<file path="config.mk">
export PLATFORM = ihp-sg13g2
export DESIGN_NAME = pcm_stream_player
export DESIGN_NICKNAME = d
export VERILOG_FILES = /design/src/rtl/sound_pkg.sv /design/src/rtl/pwm_dac.sv /design/src/rtl/pcm_stream_player.sv
export SDC_FILE = /design/constraint.sdc
export NUM_CORES = 1
export LEC_CHECK = 0
export BUFFER_PORTS_ARGS = -buffer_cell sg13g2_buf_2
export CAP_MARGIN = 20
export CORE_UTILIZATION = 50
export DETAILED_ROUTE_END_ITERATION = 6
export PLACE_DENSITY = 0.76
export SYNTH_ARGS = -nofsm -noshare
export SYNTH_HDL_FRONTEND = slang
export SYNTH_SLANG_ARGS = --single-unit
</file>
<file path="constraint.sdc">
create_clock -name clk -period 6.62 [get_ports clk]
set_clock_uncertainty 0.1 [all_clocks]
set_input_delay 0.331 -clock clk [delete_from_list [all_inputs] [get_ports clk]]
set_output_delay 0.331 -clock clk [all_outputs]
set_load 0.005 [all_outputs]
</file>
<file path="src/rtl/sound_pkg.sv">
`default_nettype none
// ============================================================================
//  Module      : sound_pkg
//  Description : Shared types and helpers for the PCM stream player.
//                - player_state_t : playback sequencer states
//                - lanes()        : samples per memory word
//                - MIDSCALE()     : silence level for a given sample width
//  Revision    : 1.0  initial release
// ============================================================================
package sound_pkg;

    typedef enum logic [1:0] {
        IDLE  = 2'd0,
        PRIME = 2'd1,
        PLAY  = 2'd2
    } player_state_t;

    // Number of DATA_WIDTH samples packed into one memory word.
    function automatic int lanes(input int fifo_data_width, input int data_width);
        return fifo_data_width / data_width;
    endfunction

    // Mid-scale (silence) code for an unsigned sample of the given width.
    function automatic int MIDSCALE(input int data_width);
        return 1 << (data_width - 1);
    endfunction

endpackage
`default_nettype wire

</file>
<file path="src/rtl/pwm_dac.sv">
`default_nettype none
// ============================================================================
//  Module      : pwm_dac
//  Description : Glitch-free PWM audio DAC. A free-running counter is compared
//                against a level that is only reloaded when the counter wraps,
//                so a period is never cut short or stretched mid-cycle.
//  Ports       : clk, rst      - clock, asynchronous active-high reset
//                aud_en_i      - 0 forces the output low
//                level_i       - unsigned level to play
//                pwm_o         - registered PWM output
//  Revision    : 1.0  initial release
// ============================================================================
module pwm_dac
    import sound_pkg::*;
#(
    parameter int DATA_WIDTH = 8
) (
    input  logic                  clk,
    input  logic                  rst,
    input  logic                  aud_en_i,
    input  logic [DATA_WIDTH-1:0] level_i,
    output logic                  pwm_o
);

    localparam logic [DATA_WIDTH-1:0] CNT_MAX = '1;
    localparam logic [DATA_WIDTH-1:0] MID     = DATA_WIDTH'(MIDSCALE(DATA_WIDTH));

    logic [DATA_WIDTH-1:0] cnt_q;
    logic [DATA_WIDTH-1:0] cmp_q;
    logic                  pwm_q;

    always_ff @(posedge clk or posedge rst) begin
        if (rst) begin
            cnt_q <= '0;
            cmp_q <= MID;
            pwm_q <= 1'b0;
        end else begin
            cnt_q <= cnt_q + DATA_WIDTH'(1);
            // Reload only at wrap so the next period starts with the new level.
            if (cnt_q == CNT_MAX) begin
                cmp_q <= level_i;
            end
            pwm_q <= aud_en_i & (cnt_q < cmp_q);
        end
    end

    assign pwm_o = pwm_q;

endmodule
`default_nettype wire

</file>
<file path="src/rtl/pcm_stream_player.sv">
`default_nettype none
// ============================================================================
//  Module      : pcm_stream_player
//  Description : Fetches packed PCM words from a synchronous sample memory,
//                unpacks them little-endian into DATA_WIDTH samples at a
//                programmable rate, applies a volume shift and drives a PWM
//                audio output. One-shot or looped playback over an inclusive
//                address window.
//  Ports       : clk, rst                 - clock, async active-high reset
//                start, stop              - playback control pulses
//                loop_en, rate_div,
//                start_addr, end_addr     - latched on start
//                aud_en, vol_shift        - live output controls
//                mem_addr, mem_rd_en,
//                mem_rd_data              - sample memory (1-cycle latency)
//                busy, done               - status
//                aud_pwm                  - PWM audio output
//  Revision    : 1.0  initial release
// ============================================================================
module pcm_stream_player
    import sound_pkg::*;
#(
    parameter int DATA_WIDTH      = 8,
    parameter int FIFO_DATA_WIDTH = 32,
    parameter int ADDR_WIDTH      = 16,
    parameter int DIV_WIDTH       = 16
) (
    input  logic                       clk,
    input  logic                       rst,
    input  logic                       start,
    input  logic                       stop,
    input  logic                       loop_en,
    input  logic                       aud_en,
    input  logic [DIV_WIDTH-1:0]       rate_div,
    input  logic [ADDR_WIDTH-1:0]      start_addr,
    input  logic [ADDR_WIDTH-1:0]      end_addr,
    input  logic [2:0]                 vol_shift,
    output logic [ADDR_WIDTH-1:0]      mem_addr,
    output logic                       mem_rd_en,
    input  logic [FIFO_DATA_WIDTH-1:0] mem_rd_data,
    output logic                       busy,
    output logic                       done,
    output logic                       aud_pwm
);

    localparam int                    LANES     = lanes(FIFO_DATA_WIDTH, DATA_WIDTH);
    localparam int                    LANE_W    = (LANES > 1) ? $clog2(LANES) : 1;
    localparam logic [LANE_W-1:0]     LAST_LANE = LANE_W'(LANES - 1);
    localparam logic [DATA_WIDTH-1:0] MID       = DATA_WIDTH'(MIDSCALE(DATA_WIDTH));

    // Address following 'a' inside the window; wraps modulo 2^ADDR_WIDTH and
    // back to the window start after the last address.
    function automatic logic [ADDR_WIDTH-1:0] next_addr(
        input logic [ADDR_WIDTH-1:0] a,
        input logic [ADDR_WIDTH-1:0] s,
        input logic [ADDR_WIDTH-1:0] e
    );
        return (a == e) ? s : (a + ADDR_WIDTH'(1));
    endfunction

    // ------------------------------------------------------------------
    // State
    // ------------------------------------------------------------------
    player_state_t              state_q,    state_d;
    logic                       prime_ph_q, prime_ph_d;   // PRIME cycle 0/1
    logic [DIV_WIDTH-1:0]       rate_q,     rate_d;
    logic [ADDR_WIDTH-1:0]      start_q,    start_d;
    logic [ADDR_WIDTH-1:0]      end_q,      end_d;
    logic                       loop_q,     loop_d;
    logic [DIV_WIDTH-1:0]       cnt_q,      cnt_d;
    logic [LANE_W-1:0]          lane_q,     lane_d;
    logic [FIFO_DATA_WIDTH-1:0] cur_word_q, cur_word_d;
    logic [FIFO_DATA_WIDTH-1:0] nxt_word_q, nxt_word_d;
    logic [ADDR_WIDTH-1:0]      cur_addr_q, cur_addr_d;   // address of cur_word
    logic [ADDR_WIDTH-1:0]      mem_addr_q, mem_addr_d;   // also address of nxt_word
    logic                       rd_en_q,    rd_en_d;
    logic                       pend_q,     pend_d;       // read data arrives this cycle
    logic                       last_q,     last_d;       // final sample is playing
    logic [DATA_WIDTH-1:0]      sample_q,   sample_d;
    logic                       done_q,     done_d;

    logic [DIV_WIDTH-1:0]       w_term;
    logic                       w_tick;
    logic [DATA_WIDTH-1:0]      w_lane_sample;

    assign w_term        = (rate_q == '0) ? DIV_WIDTH'(1) : rate_q;
    assign w_tick        = (state_q == PLAY) && (cnt_q == w_term);
    assign w_lane_sample = cur_word_q[int'(lane_q) * DATA_WIDTH +: DATA_WIDTH];

    always_ff @(posedge clk or posedge rst) begin
        if (rst) begin
            state_q    <= IDLE;
            prime_ph_q <= 1'b0;
            rate_q     <= '0;
            start_q    <= '0;
            end_q      <= '0;
            loop_q     <= 1'b0;
            cnt_q      <= '0;
            lane_q     <= '0;
            cur_word_q <= '0;
            nxt_word_q <= '0;
            cur_addr_q <= '0;
            mem_addr_q <= '0;
            rd_en_q    <= 1'b0;
            pend_q     <= 1'b0;
            last_q     <= 1'b0;
            sample_q   <= MID;
            done_q     <= 1'b0;
        end else begin
            state_q    <= state_d;
            prime_ph_q <= prime_ph_d;
            rate_q     <= rate_d;
            start_q    <= start_d;
            end_q      <= end_d;
            loop_q     <= loop_d;
            cnt_q      <= cnt_d;
            lane_q     <= lane_d;
            cur_word_q <= cur_word_d;
            nxt_word_q <= nxt_word_d;
            cur_addr_q <= cur_addr_d;
            mem_addr_q <= mem_addr_d;
            rd_en_q    <= rd_en_d;
            pend_q     <= pend_d;
            last_q     <= last_d;
            sample_q   <= sample_d;
            done_q     <= done_d;
        end
    end

    always_comb begin
        state_d    = state_q;
        prime_ph_d = prime_ph_q;
        rate_d     = rate_q;
        start_d    = start_q;
        end_d      = end_q;
        loop_d     = loop_q;
        cnt_d      = cnt_q;
        lane_d     = lane_q;
        cur_word_d = cur_word_q;
        nxt_word_d = nxt_word_q;
        cur_addr_d = cur_addr_q;
        mem_addr_d = mem_addr_q;
        rd_en_d    = 1'b0;
        pend_d     = rd_en_q;
        last_d     = last_q;
        sample_d   = sample_q;
        done_d     = 1'b0;

        // Read data lands one cycle after the strobe: the PRIME read fills the
        // current word, every later read is the prefetch for the next word.
        if (pend_q) begin
            if (state_q == PRIME) begin
                cur_word_d = mem_rd_data;
            end else if (state_q == PLAY) begin
                nxt_word_d = mem_rd_data;
            end
        end

        if (stop) begin
            state_d    = IDLE;
            prime_ph_d = 1'b0;
            pend_d     = 1'b0;
            last_d     = 1'b0;
            sample_d   = MID;
        end else begin
            case (state_q)
                IDLE: begin
                    sample_d = MID;
                    if (start) begin
                        state_d    = PRIME;
                        prime_ph_d = 1'b0;
                        rate_d     = rate_div;
                        start_d    = start_addr;
                        end_d      = end_addr;
                        loop_d     = loop_en;
                        mem_addr_d = start_addr;
                        rd_en_d    = 1'b1;
                    end
                end

                PRIME: begin
                    if (!prime_ph_q) begin
                        // Prefetch the second word while the first is in flight.
                        prime_ph_d = 1'b1;
                        mem_addr_d = next_addr(start_q, start_q, end_q);
                        rd_en_d    = 1'b1;
                    end else begin
                        state_d    = PLAY;
                        prime_ph_d = 1'b0;
                        cur_addr_d = start_q;
                        lane_d     = '0;
                        cnt_d      = '0;
                        last_d     = 1'b0;
                    end
                end

                PLAY: begin
                    if (w_tick) begin
                        cnt_d = '0;
                        if (last_q) begin
                            // Final sample has held a full period.
                            state_d  = IDLE;
                            done_d   = 1'b1;
                            last_d   = 1'b0;
                            sample_d = MID;
                        end else begin
                            sample_d = w_lane_sample;
                            if (lane_q != LAST_LANE) begin
                                lane_d = lane_q + LANE_W'(1);
                            end else begin
                                lane_d     = '0;
                                cur_word_d = nxt_word_q;
                                cur_addr_d = mem_addr_q;
                                if ((cur_addr_q == end_q) && !loop_q) begin
                                    last_d = 1'b1;
                                end else begin
                                    mem_addr_d = next_addr(mem_addr_q, start_q, end_q);
                                    rd_en_d    = 1'b1;
                                end
                            end
                        end
                    end else begin
                        cnt_d = cnt_q + DIV_WIDTH'(1);
                    end
                end

                default: begin
                    state_d = IDLE;
                end
            endcase
        end
    end

    // ------------------------------------------------------------------
    // Volume: centre on midscale, arithmetic shift, re-bias. The shifted
    // magnitude never exceeds the unshifted one, so the result stays in range.
    // ------------------------------------------------------------------
    logic signed [DATA_WIDTH:0] w_centered;
    logic signed [DATA_WIDTH:0] w_shifted;
    logic [DATA_WIDTH-1:0]      w_level;

    assign w_centered = $signed({1'b0, sample_q}) - $signed({1'b0, MID});
    assign w_shifted  = w_centered >>> vol_shift;
    assign w_level    = w_shifted[DATA_WIDTH-1:0] + MID;

    pwm_dac #(
        .DATA_WIDTH (DATA_WIDTH)
    ) u_dac (
        .clk      (clk),
        .rst      (rst),
        .aud_en_i (aud_en),
        .level_i  (w_level),
        .pwm_o    (aud_pwm)
    );

    assign mem_addr  = mem_addr_q;
    assign mem_rd_en = rd_en_q;
    assign busy      = (state_q != IDLE);
    assign done      = done_q;

endmodule
`default_nettype wire

</file>
# After elaboration in Yosys (flattened, before gate mapping)
# Index checks and enable logic that the tools add are counted.
dict set report word_totals {
  regBits 195
  output_inout_bits 20
  wordCells 136
  inputBits 89
}
dict set report op_classes {
  n_reduce_logical 21
  magnitude_cmp 1
  add_sub_neg 7
  n_eq_ne 19
  n_mux 63
  n_shift 2
  bitwise_logic 3
}
# op count
set op_table {}
lappend op_table {{$mux W16} 15}
lappend op_table {{$mux W32} 7}
lappend op_table {{$eq A16 B16 Y1} 4}
lappend op_table {{$pmux W16 S2} 2}
lappend op_table {{$add A16 B1 Y16 const B} 3}
lappend op_table {{$pmux W16 S3} 1}
lappend op_table {{$shiftx A32 B6 Y8} 1}
lappend op_table {{$mux W8} 3}
lappend op_table {{$mux W1} 20}
lappend op_table {{$mux W2} 9}
lappend op_table {{$logic_not A16 Y1} 1}
lappend op_table {{$ne A2 B2 Y1 const B} 8}
lappend op_table {{$pmux W8 S2} 1}
lappend op_table {{$ne A3 B3 Y1 const B} 4}
lappend op_table {{$reduce_and A3 Y1} 4}
lappend op_table {{$reduce_bool A3 Y1} 4}
lappend op_table {{$sshr A9 B3 Y8} 1}
lappend op_table {{$sub A8 B8 Y9 const B} 1}
lappend op_table {{$add A8 B1 Y8 const B} 1}
lappend op_table {{$add A8 B8 Y8 const B} 1}
lappend op_table {{$eq A8 B8 Y1 const B} 1}
lappend op_table {{$lt A8 B8 Y1} 1}
lappend op_table {{$reduce_and A8 Y1} 1}
lappend op_table {{$pmux W2 S3} 1}
lappend op_table {{other kinds (16)} 21}

# Logic depth before layout (Yosys ltp)
# Gate-level depths: netlist (run 1).
dict set report logic_depth {
  ltp_word 8
  ltp_mapped 12
  mapped_depth_nobuf 8
}

# Modules after synthesis
# A second synthesis (run 1) with hierarchy kept.
dict set report unflattened {
  hier_cells 1013
  area_unflattened_um2 19441.6
}
# module cells_each instances area_each_um2 seq_area_each_um2
set by_module_without_submodules {}
lappend by_module_without_submodules {pcm_stream_player 946 1 18046.4 8720.0}
lappend by_module_without_submodules {pwm_dac 67 1 1395.3 832.8}

# Worst setup path after synthesis (run 1)
# OpenSTA, ideal clock, no wires.
dict set report synth_timing {
  path_kind {reg-to-reg}
  from {register state_q[0]}
  to {register cur_addr_q[15]}
  arrival_ns 1.397
  synth_period_minus_slack_ns 1.615
  path_buffers 5
  setup_ns 0.118
  stages_incl_launch_ff 13
  t_required_ns 6.402
  path_slack_ns 5.005
  path_cell_list {dfrbpq_1 buf_4 nand2b_1 buf_4 nor4_2 nand4_1 buf_4 o21ai_1 nand2_2 a21o_1 buf_8 buf_16 mux2_1}
}
dict set report synth_via {
  elab_chain_len 4
  word_cells_on_any_way 10
  cone_classes {6 x eq/ne; 1 x mux; 3 x reduce/logical}
}
# item line_no
set synth_lines {}
lappend synth_lines {{start: declaration} pcm_stream_player.sv:64} ;# player_state_t state_q, state_d;
lappend synth_lines {{start signal: assignment} pcm_stream_player.sv:110} ;# state_q <= state_d;
lappend synth_lines {{$eq A2 B2 Y1} {pcm_stream_player.sv:87, pcm_stream_player.sv:166}}
lappend synth_lines {{$logic_and A1 B1 Y1} pcm_stream_player.sv:87} ;# assign w_tick = (state_q == PLAY) && (cnt_q == w_term);
lappend synth_lines {{$ne A2 B2 Y1 (no line)} -}
lappend synth_lines {{$reduce_and A6 Y1 (no line)} -}
lappend synth_lines {{end signal: assignment} pcm_stream_player.sv:120} ;# cur_addr_q <= cur_addr_d;
lappend synth_lines {{end: declaration} pcm_stream_player.sv:74} ;# logic [ADDR_WIDTH-1:0] cur_addr_q, cur_addr_d;
# Parallel ways exist; a longest one is shown, timed or not.
# A chain may end at the register's enable or synchronous reset.

# Worst setup path in the final report (run 1)
dict set report layout_timing {
  from {register cnt_q[2]}
  to {register cur_word_q[18]}
}
dict set report layout_via {
  elab_chain_len 5
}
# item line_no
set layout_lines {}
lappend layout_lines {{start: declaration} pcm_stream_player.sv:70} ;# logic [DIV_WIDTH-1:0] cnt_q, cnt_d;
lappend layout_lines {{start signal: assignment} pcm_stream_player.sv:116} ;# cnt_q <= cnt_d;
lappend layout_lines {{$eq A16 B16 Y1} pcm_stream_player.sv:87}
lappend layout_lines {{$logic_and A1 B1 Y1} pcm_stream_player.sv:87}
lappend layout_lines {{$mux W32} pcm_stream_player.sv:198} ;# if (w_tick) begin
lappend layout_lines {{$mux W32} pcm_stream_player.sv:166} ;# case (state_q)
lappend layout_lines {{$mux W32} pcm_stream_player.sv:159} ;# if (stop) begin
lappend layout_lines {{end signal: assignment} pcm_stream_player.sv:118} ;# cur_word_q <= cur_word_d;
lappend layout_lines {{end: declaration} pcm_stream_player.sv:72} ;# logic [FIFO_DATA_WIDTH-1:0] cur_word_q, cur_word_d;
# Every way passes these cells.

==> results of run 1 <==
[routing by layer]
layer,vias up,global-route usage,wire length (µm)
Metal5,-,0,4
Metal4,2,0,918
Metal2,3780,0.223,19100
Metal3,165,0.141,16100
Metal1,4060,-,-
[worst max-delay path, cell delays in order, from the launching register on]
cell	delay [ns]
dfrbpq_1	0.24
xor2_1	0.14
nor4_1	0.21
nand4_1	0.34
nor4_1	0.76
buf_1	0.28
buf_1	0.18
buf_1	0.21
a22oi_1	0.10
nand2_1	0.04
[cells in the final DEF, fill, tap and decap left out, drive strengths merged]
cell    synthesis  routed
a221oi          7       7
nand2b         22      22
a21o            9       9
and3            3       3
nor3           13      13
nand2         124     124
and2           15      15
dfrbpq        195     195
xor2           66      66
o21ai          66      66
a22oi          39      39
nor4           26      26
a21oi          31      31
nor2           36      36
nand3          32      32
nand4          23      23
nor2b          11      11
mux2          133     133
or3             1       1
buf            94     248
and4            9       9
nand3b          1       1
inv            26      29
xnor2          28      28
mux4           13      13
or2             1       1
[cell type report]
class                      instances  area, µm²
clock buffer                      49       1500
clock inverter                     3       16.3
fill                            1942      16100
sequential                       195       9550
timing repair buffer             199       1640
multi-input combinational        709       8570
inverter                          26        147
[registers in the layout (all words and copies together), names as in the netlist, 16 cells and up]
| signal | count |
|---|---|
| start_q | 16 |
| end_q | 16 |
| mem_addr | 16 |
| cur_word_q | 32 |
| cnt_q | 16 |
| rate_q | 16 |
| nxt_word_q | 32 |
| cur_addr_q | 16 |
[cells by family after synthesis]
family | after synthesis | synth area share
buf+inv | 120 | 0.0519
flops | 195 | 0.500
xor+xnor | 94 | 0.0714
mux | 146 | 0.152
simple gates | 317 | 0.145
compound gates | 152 | 0.0798
[path summary, 6_finish.rpt]
kind | from | depth (start not counted) | end | slack (ns)
min reg2reg | u_dac.cnt_q[3] | 1 | u_dac.cnt_q[3] | 0.18
min | stop | 2 | prime_ph_q | 0.03
min in group asynchronous | rst | 2 | nxt_word_q[7] | 0.26
max reg2reg | cnt_q[2] | 9 | cur_word_q[18] | 3.89
max | cnt_q[2] | 9 | cur_word_q[18] | 3.89
max in group asynchronous | rst | 6 | cnt_q[8] | 5.21
[power by group through the flow]
stage | clock network (mW) | logic (mW) | registers (mW)
2_1_floorplan | 0 | 0.414 | 2.01
3_3_place_gp | 0 | 0.475 | 2.09
3_5_place_dp | 0 | 0.487 | 2.09
4_1_cts | 1.09 | 0.493 | 2.08
5_1_grt | 1.14 | 0.546 | 2.10
6_report | 1.08 | 0.495 | 2.08
[through the flow]
step                      hold WS (ns)   util  instance area [µm²]
final                           0.0259  0.570                21400
after global routing           0.00967  0.570                21400
after floorplan                  0.160      -                19100
after detailed placement         0.172  0.530                19900
after CTS                      0.00816  0.570                21400
after global placement           0.170  0.530                19900
==> results.py, run 1 <==
metrics = {
    "synthesis": {
        "syn_nets": 1113,
        "yosys_most_used_dff": "dfrbpq_1",
        "yosys-top-cells-area": "dfrbpq_1 50%, mux2_1 13%, xor2_1 5.0%",
        "synthTopCellsByCount": "195 x dfrbpq_1, 133 x mux2_1, 123 x nand2_1",
        "synth_cell_types": 35,
        "synth-seq-cells": 195,
        "yosysWarnings": 1,
        "synth.most_common_cell": "dfrbpq_1",
        "synthesis.area_mm2": 0.0191,
        "yosys.area.top_type": "dfrbpq_1",
        "synth_top_area_frac": 0.500,
        "yosysSeqAreaShare": 0.500,
        "synthCells": 1024,
        "synth_area_per_cell_um2": 18.7,
    },
    "sta": {
        "period_share": 0.412,
        "final.setup.tns_ns": 0,
        "worst_slack_ns": 3.89,
        "drv_fanout": 1,
        "max_freq_mhz": 366,
        "setup_viol": 0,
        "worst-slew-pin-transition_ns": 0.846,
        "finalHoldViolations": 0,
        "relSlewSlack": 0.663,
        "drv_slew": 0,
        "finalCriticalPeriod_ns": 2.73,
        "rsz0062_at_grt": "no",
    },
    "route": {
        "viasPerCell": 6.78,
        "wl_per_cell_um": 30.6,
        "routed-via-count": 8007,
        "ant_nets": 0,
        "first_pass_iters": 5,
        "drtIter0Drc": 507,
        "wirelength_mm": 36.2,
        "drc": 0,
    },
    "floorplanning": {
        "die_width_um": 231,
        "n_tap_cell": 0,
        "core_mm2": 0.0376,
        "die_area_mm2": 0.0531,
        "start_util": 0.509,
        "rows": 51,
        "die-height_um": 231,
        "io_pins": 109,
    },
    "pwr": {
        "internal-power_mw": 2.90,
        "comb_power_share": 0.135,
        "ir_drop_mv": 2.50,
        "leakage_nw": 1150,
        "power_density_mw_per_mm2": 171,
        "p_clk_frac": 0.296,
        "switching_share": 0.208,
        "switchingPower_uw": 762,
        "seq_power_share": 0.568,
        "total_power_mw": 3.66,
    },
    "placed_design": {
        "gp_congestion": 0.515,
        "dp_cells": 1129,
        "port_buffers": 108,
        "preCtsSetupSlack_ns": 3.99,
        "hpwl_mm": 27.5,
    },
    "grt": {
        "overflow": 0,
        "antenna_found_initial": 0,
        "grt_pass1_wl_mm": 56.6,
        "grt_max_degree": 17,
        "grt_util_all_layers": 0.0889,
        "grt_pass1_vias": 8310,
    },
    "run": {
        "maxCapViolCount": 0,
    },
    "final_layout": {
        "insertedDiodeCount": 0,
        "area_growth_pct": 12.1,
        "final_cells": 1181,
        "drive_above_1_share": 0.138,
        "nets": 1269,
    },
    "clocking": {
        "cts.sinks": 195,
        "cts_buffers": 49,
        "clkLatencyLatePin_ns": 0.38,
        "post-cts-setup-buffers": 0,
        "clk_pin_slew_ns": 0.03,
        "cts_resized": 0,
        "cts_max_level": 5,
        "clockRootBuffer": "buf_8",
        "cts_tree": "built",
        "cts_hold_buf": 0,
        "max-clock-path-buffers": 3,
    },
    "setup_path": {
        "critPathLaunchType": "register",
        "cp.arrival_ns": 2.88,
        "crit_fanout": 8,
        "required_ns": 6.77,
        "worstSetupPathType": "register to register",
        "end_kind": "register",
    },
    "run_status": {
        "status": "finished with violations",
        "violations": "max-fanout violations",
    },
    "min_path": {
        "hold_path.class": "input port to register",
    },
}
(Power assumes the default switching activity.)
==> run 2: changes to the inputs <==
PLACE_DENSITY = 0.79   (was 0.76)
clock period = 2.35 ns   (was 6.62 ns; I/O delays follow)
==> run 2 against run 1 <==
The flow finishes with violations (negative hold slack, max-fanout violations). Clock-buffer cell count is the same. Non-clock buffer count grew 113. Power grew to 2.9 times the previous value. Utilization grew 4.4 points. Critical path depth is the same. Sequential cell count is the same. Critical path type unchanged. Critical endpoint is now cur_addr_q[9].
==> results.py, run 2 (synthesized netlist as in run 1, its figures left out) <==
metrics = {
    "floorplanning": {
        "die-height_um": 231,
        "io_pins": 109,
        "start_util": 0.509,
        "die_width_um": 231,
        "n_tap_cell": 0,
        "rows": 51,
        "die_area_mm2": 0.0531,
        "core_mm2": 0.0376,
    },
    "pwr": {
        "power_density_mw_per_mm2": 452,
        "ir_drop_mv": 9.28,
        "seq_power_share": 0.559,
        "leakage_nw": 1090,
        "switchingPower_mw": 2.17,
        "switching_share": 0.208,
        "p_clk_frac": 0.292,
        "total_power_mw": 10.4,
        "comb_power_share": 0.149,
        "internal-power_mw": 8.26,
    },
    "final_layout": {
        "drive_above_1_share": 0.133,
        "final_common_cell": "dfrbpq_1",
        "insertedDiodeCount": 0,
        "layout_common_cells": "195 x dfrbpq_1, 133 x mux2_1, 123 x nand2_1",
        "reg.largest.list": "cur_word_q: 32 flops, nxt_word_q: 32 flops",
        "nets": 1382,
        "area_growth_pct": 20.7,
        "fillers": 1770,
    },
    "sta": {
        "worst-slew-pin-transition_ns": 0.517,
        "relSlewSlack": 0.794,
        "rsz0062_at_grt": "no",
        "whs_ns": -0.00391,
        "finalCriticalPeriod_ns": 2.02,
        "finalHoldViolations": 1,
        "setup_viol": 0,
        "worst_slack_ns": 0.328,
        "max_freq_mhz": 495,
        "drv_fanout": 1,
        "drv_slew": 0,
        "final.setup.tns_ns": 0,
        "period_share": 0.860,
    },
    "setup_path": {
        "critical_path.top_delay_family": "compound AO/OA/AOI/OAI gates",
        "cp_slowest_cell": "a221oi_1",
        "worstSetupPathType": "register to register",
        "crit_fanout": 7,
        "path_buf_inv": 2,
        "worstSetupPathDepth": 9,
        "path_cells": "nor4_1, nand4_1, a221oi_1, buf_1, o21ai_1, nand2_2, a21o_1, buf_1, mux2_1",
        "cpMostUsedCell": "buf_1",
        "crit_path_start": "rate_q[4]",
        "critPathLaunchType": "register",
        "reg2reg_from": "rate_q[4]",
        "rr_endpoint": "cur_addr_q[9]",
        "end_kind": "register",
        "required_ns": 2.50,
        "reg2reg_slack_ns": 0.33,
        "endpoint": "cur_addr_q[9]",
        "cp.arrival_ns": 2.17,
        "ff2ff_path_depth": 9,
        "slowest_delay_ns": 0.23,
    },
    "clocking": {
        "cts_tree": "built",
        "cts.sinks": 195,
        "post-cts-setup-buffers": 0,
        "cts_buffers": 49,
        "clockRootBuffer": "buf_8",
        "clk_pin_slew_ns": 0.03,
        "max-clock-path-buffers": 3,
        "cts_max_level": 5,
        "clkLatencyLatePin_ns": 0.37,
    },
    "run": {
        "maxCapViolCount": 0,
    },
    "placed_design": {
        "port_buffers": 108,
        "preCtsSetupSlack_ns": 0.0457,
        "hpwl_mm": 28.6,
        "gp_congestion": 0.510,
    },
    "grt": {
        "overflow": 0,
        "grt_pass1_vias": 8824,
        "grt_max_degree": 17,
        "antenna_found_initial": 0,
        "grt_util_all_layers": 0.0941,
        "grt_pass1_wl_mm": 60.3,
    },
    "route": {
        "wl_metal4_mm": 1.58,
        "viasPerCell": 6.57,
        "maxUsedRoutingLayer": "Metal5",
        "first_pass_iters": 5,
        "wirelength_mm": 38.0,
        "drc": 0,
        "routed-via-count": 8506,
        "ant_nets": 0,
        "wl_per_cell_um": 29.3,
        "metal3WireLength_mm": 16.5,
        "metal2_length_mm": 19.9,
        "drtIter0Drc": 497,
    },
    "min_path": {
        "hold_path_depth": 3,
        "hold_path.class": "input port to register",
    },
    "run_status": {
        "violations": "negative hold slack, max-fanout violations",
        "status": "finished with violations",
    },
}
## run 2: metal layers
metal   global-route usage  vias to the layer above
Metal5                   0                        -
Metal4             0.00293                        3
Metal3               0.145                      250
Metal2               0.239                     3974
Metal1                   -                     4279
## run 2: area by class of cell
class | instances | area, µm² | share of cell area
inverter | 26 | 149 | 0.00645
sequential | 195 | 9550 | 0.414
clock buffer | 49 | 1500 | 0.0652
multi-input combinational | 709 | 8580 | 0.372
clock inverter | 3 | 16.3 | 0.000708
timing repair buffer | 312 | 3270 | 0.142
## run 2: power groups by stage
stage,logic [mW],clock network (mW),registers [mW]
3_3_place_gp,1.41,0,5.85
5_1_grt,1.71,3.20,5.90
4_1_cts,1.54,3.06,5.84
2_1_floorplan,1.16,0,5.64
6_report,1.56,3.04,5.84
3_5_place_dp,1.44,0,5.87
## run 2: through the flow
stage | instances | hold WS, ns | util | instance area [µm²]
4_1_cts | 1294 | 0.00813 | 0.614 | 23100
6_report | 1294 | -0.00391 | 0.614 | 23100
2_1_floorplan | 1024 | 0.141 | - | 19100
3_5_place_dp | 1156 | 0.176 | 0.536 | 20100
3_3_place_gp | 1156 | 0.171 | 0.536 | 20100
5_1_grt | 1294 | 0.0373 | 0.614 | 23100
## run 2: how the worst min path moves through the flow
stage | startpoint | to | slack (ns)
after global placement | u_dac.cnt_q[6] | u_dac.cnt_q[6] | 0.17
after CTS | start | state_q[0] | 0.008
final | start | state_q[0] | -0.004
after floorplan | start_addr[11] | start_q[11] | 0.14
after detailed placement | u_dac.cnt_q[6] | u_dac.cnt_q[6] | 0.18
after global routing | start | state_q[0] | 0.04
## run 2: worst register-to-register path, delay by kind of cell, from the launching register on
kind                   cells  stage delay (ns)
AOI/OAI and AO/OA          3             0.60
buffers and inverters      2             0.37
DFF                        1             0.21
muxes                      1             0.17
and+or+nand+nor            3             0.45
## run 2: timing repair
action	4_1_cts	5_1_grt
hold buffers	86	0
resized for setup	0	1
endpoints found under the hold margin	135	0
endpoints found under the setup margin	0	27
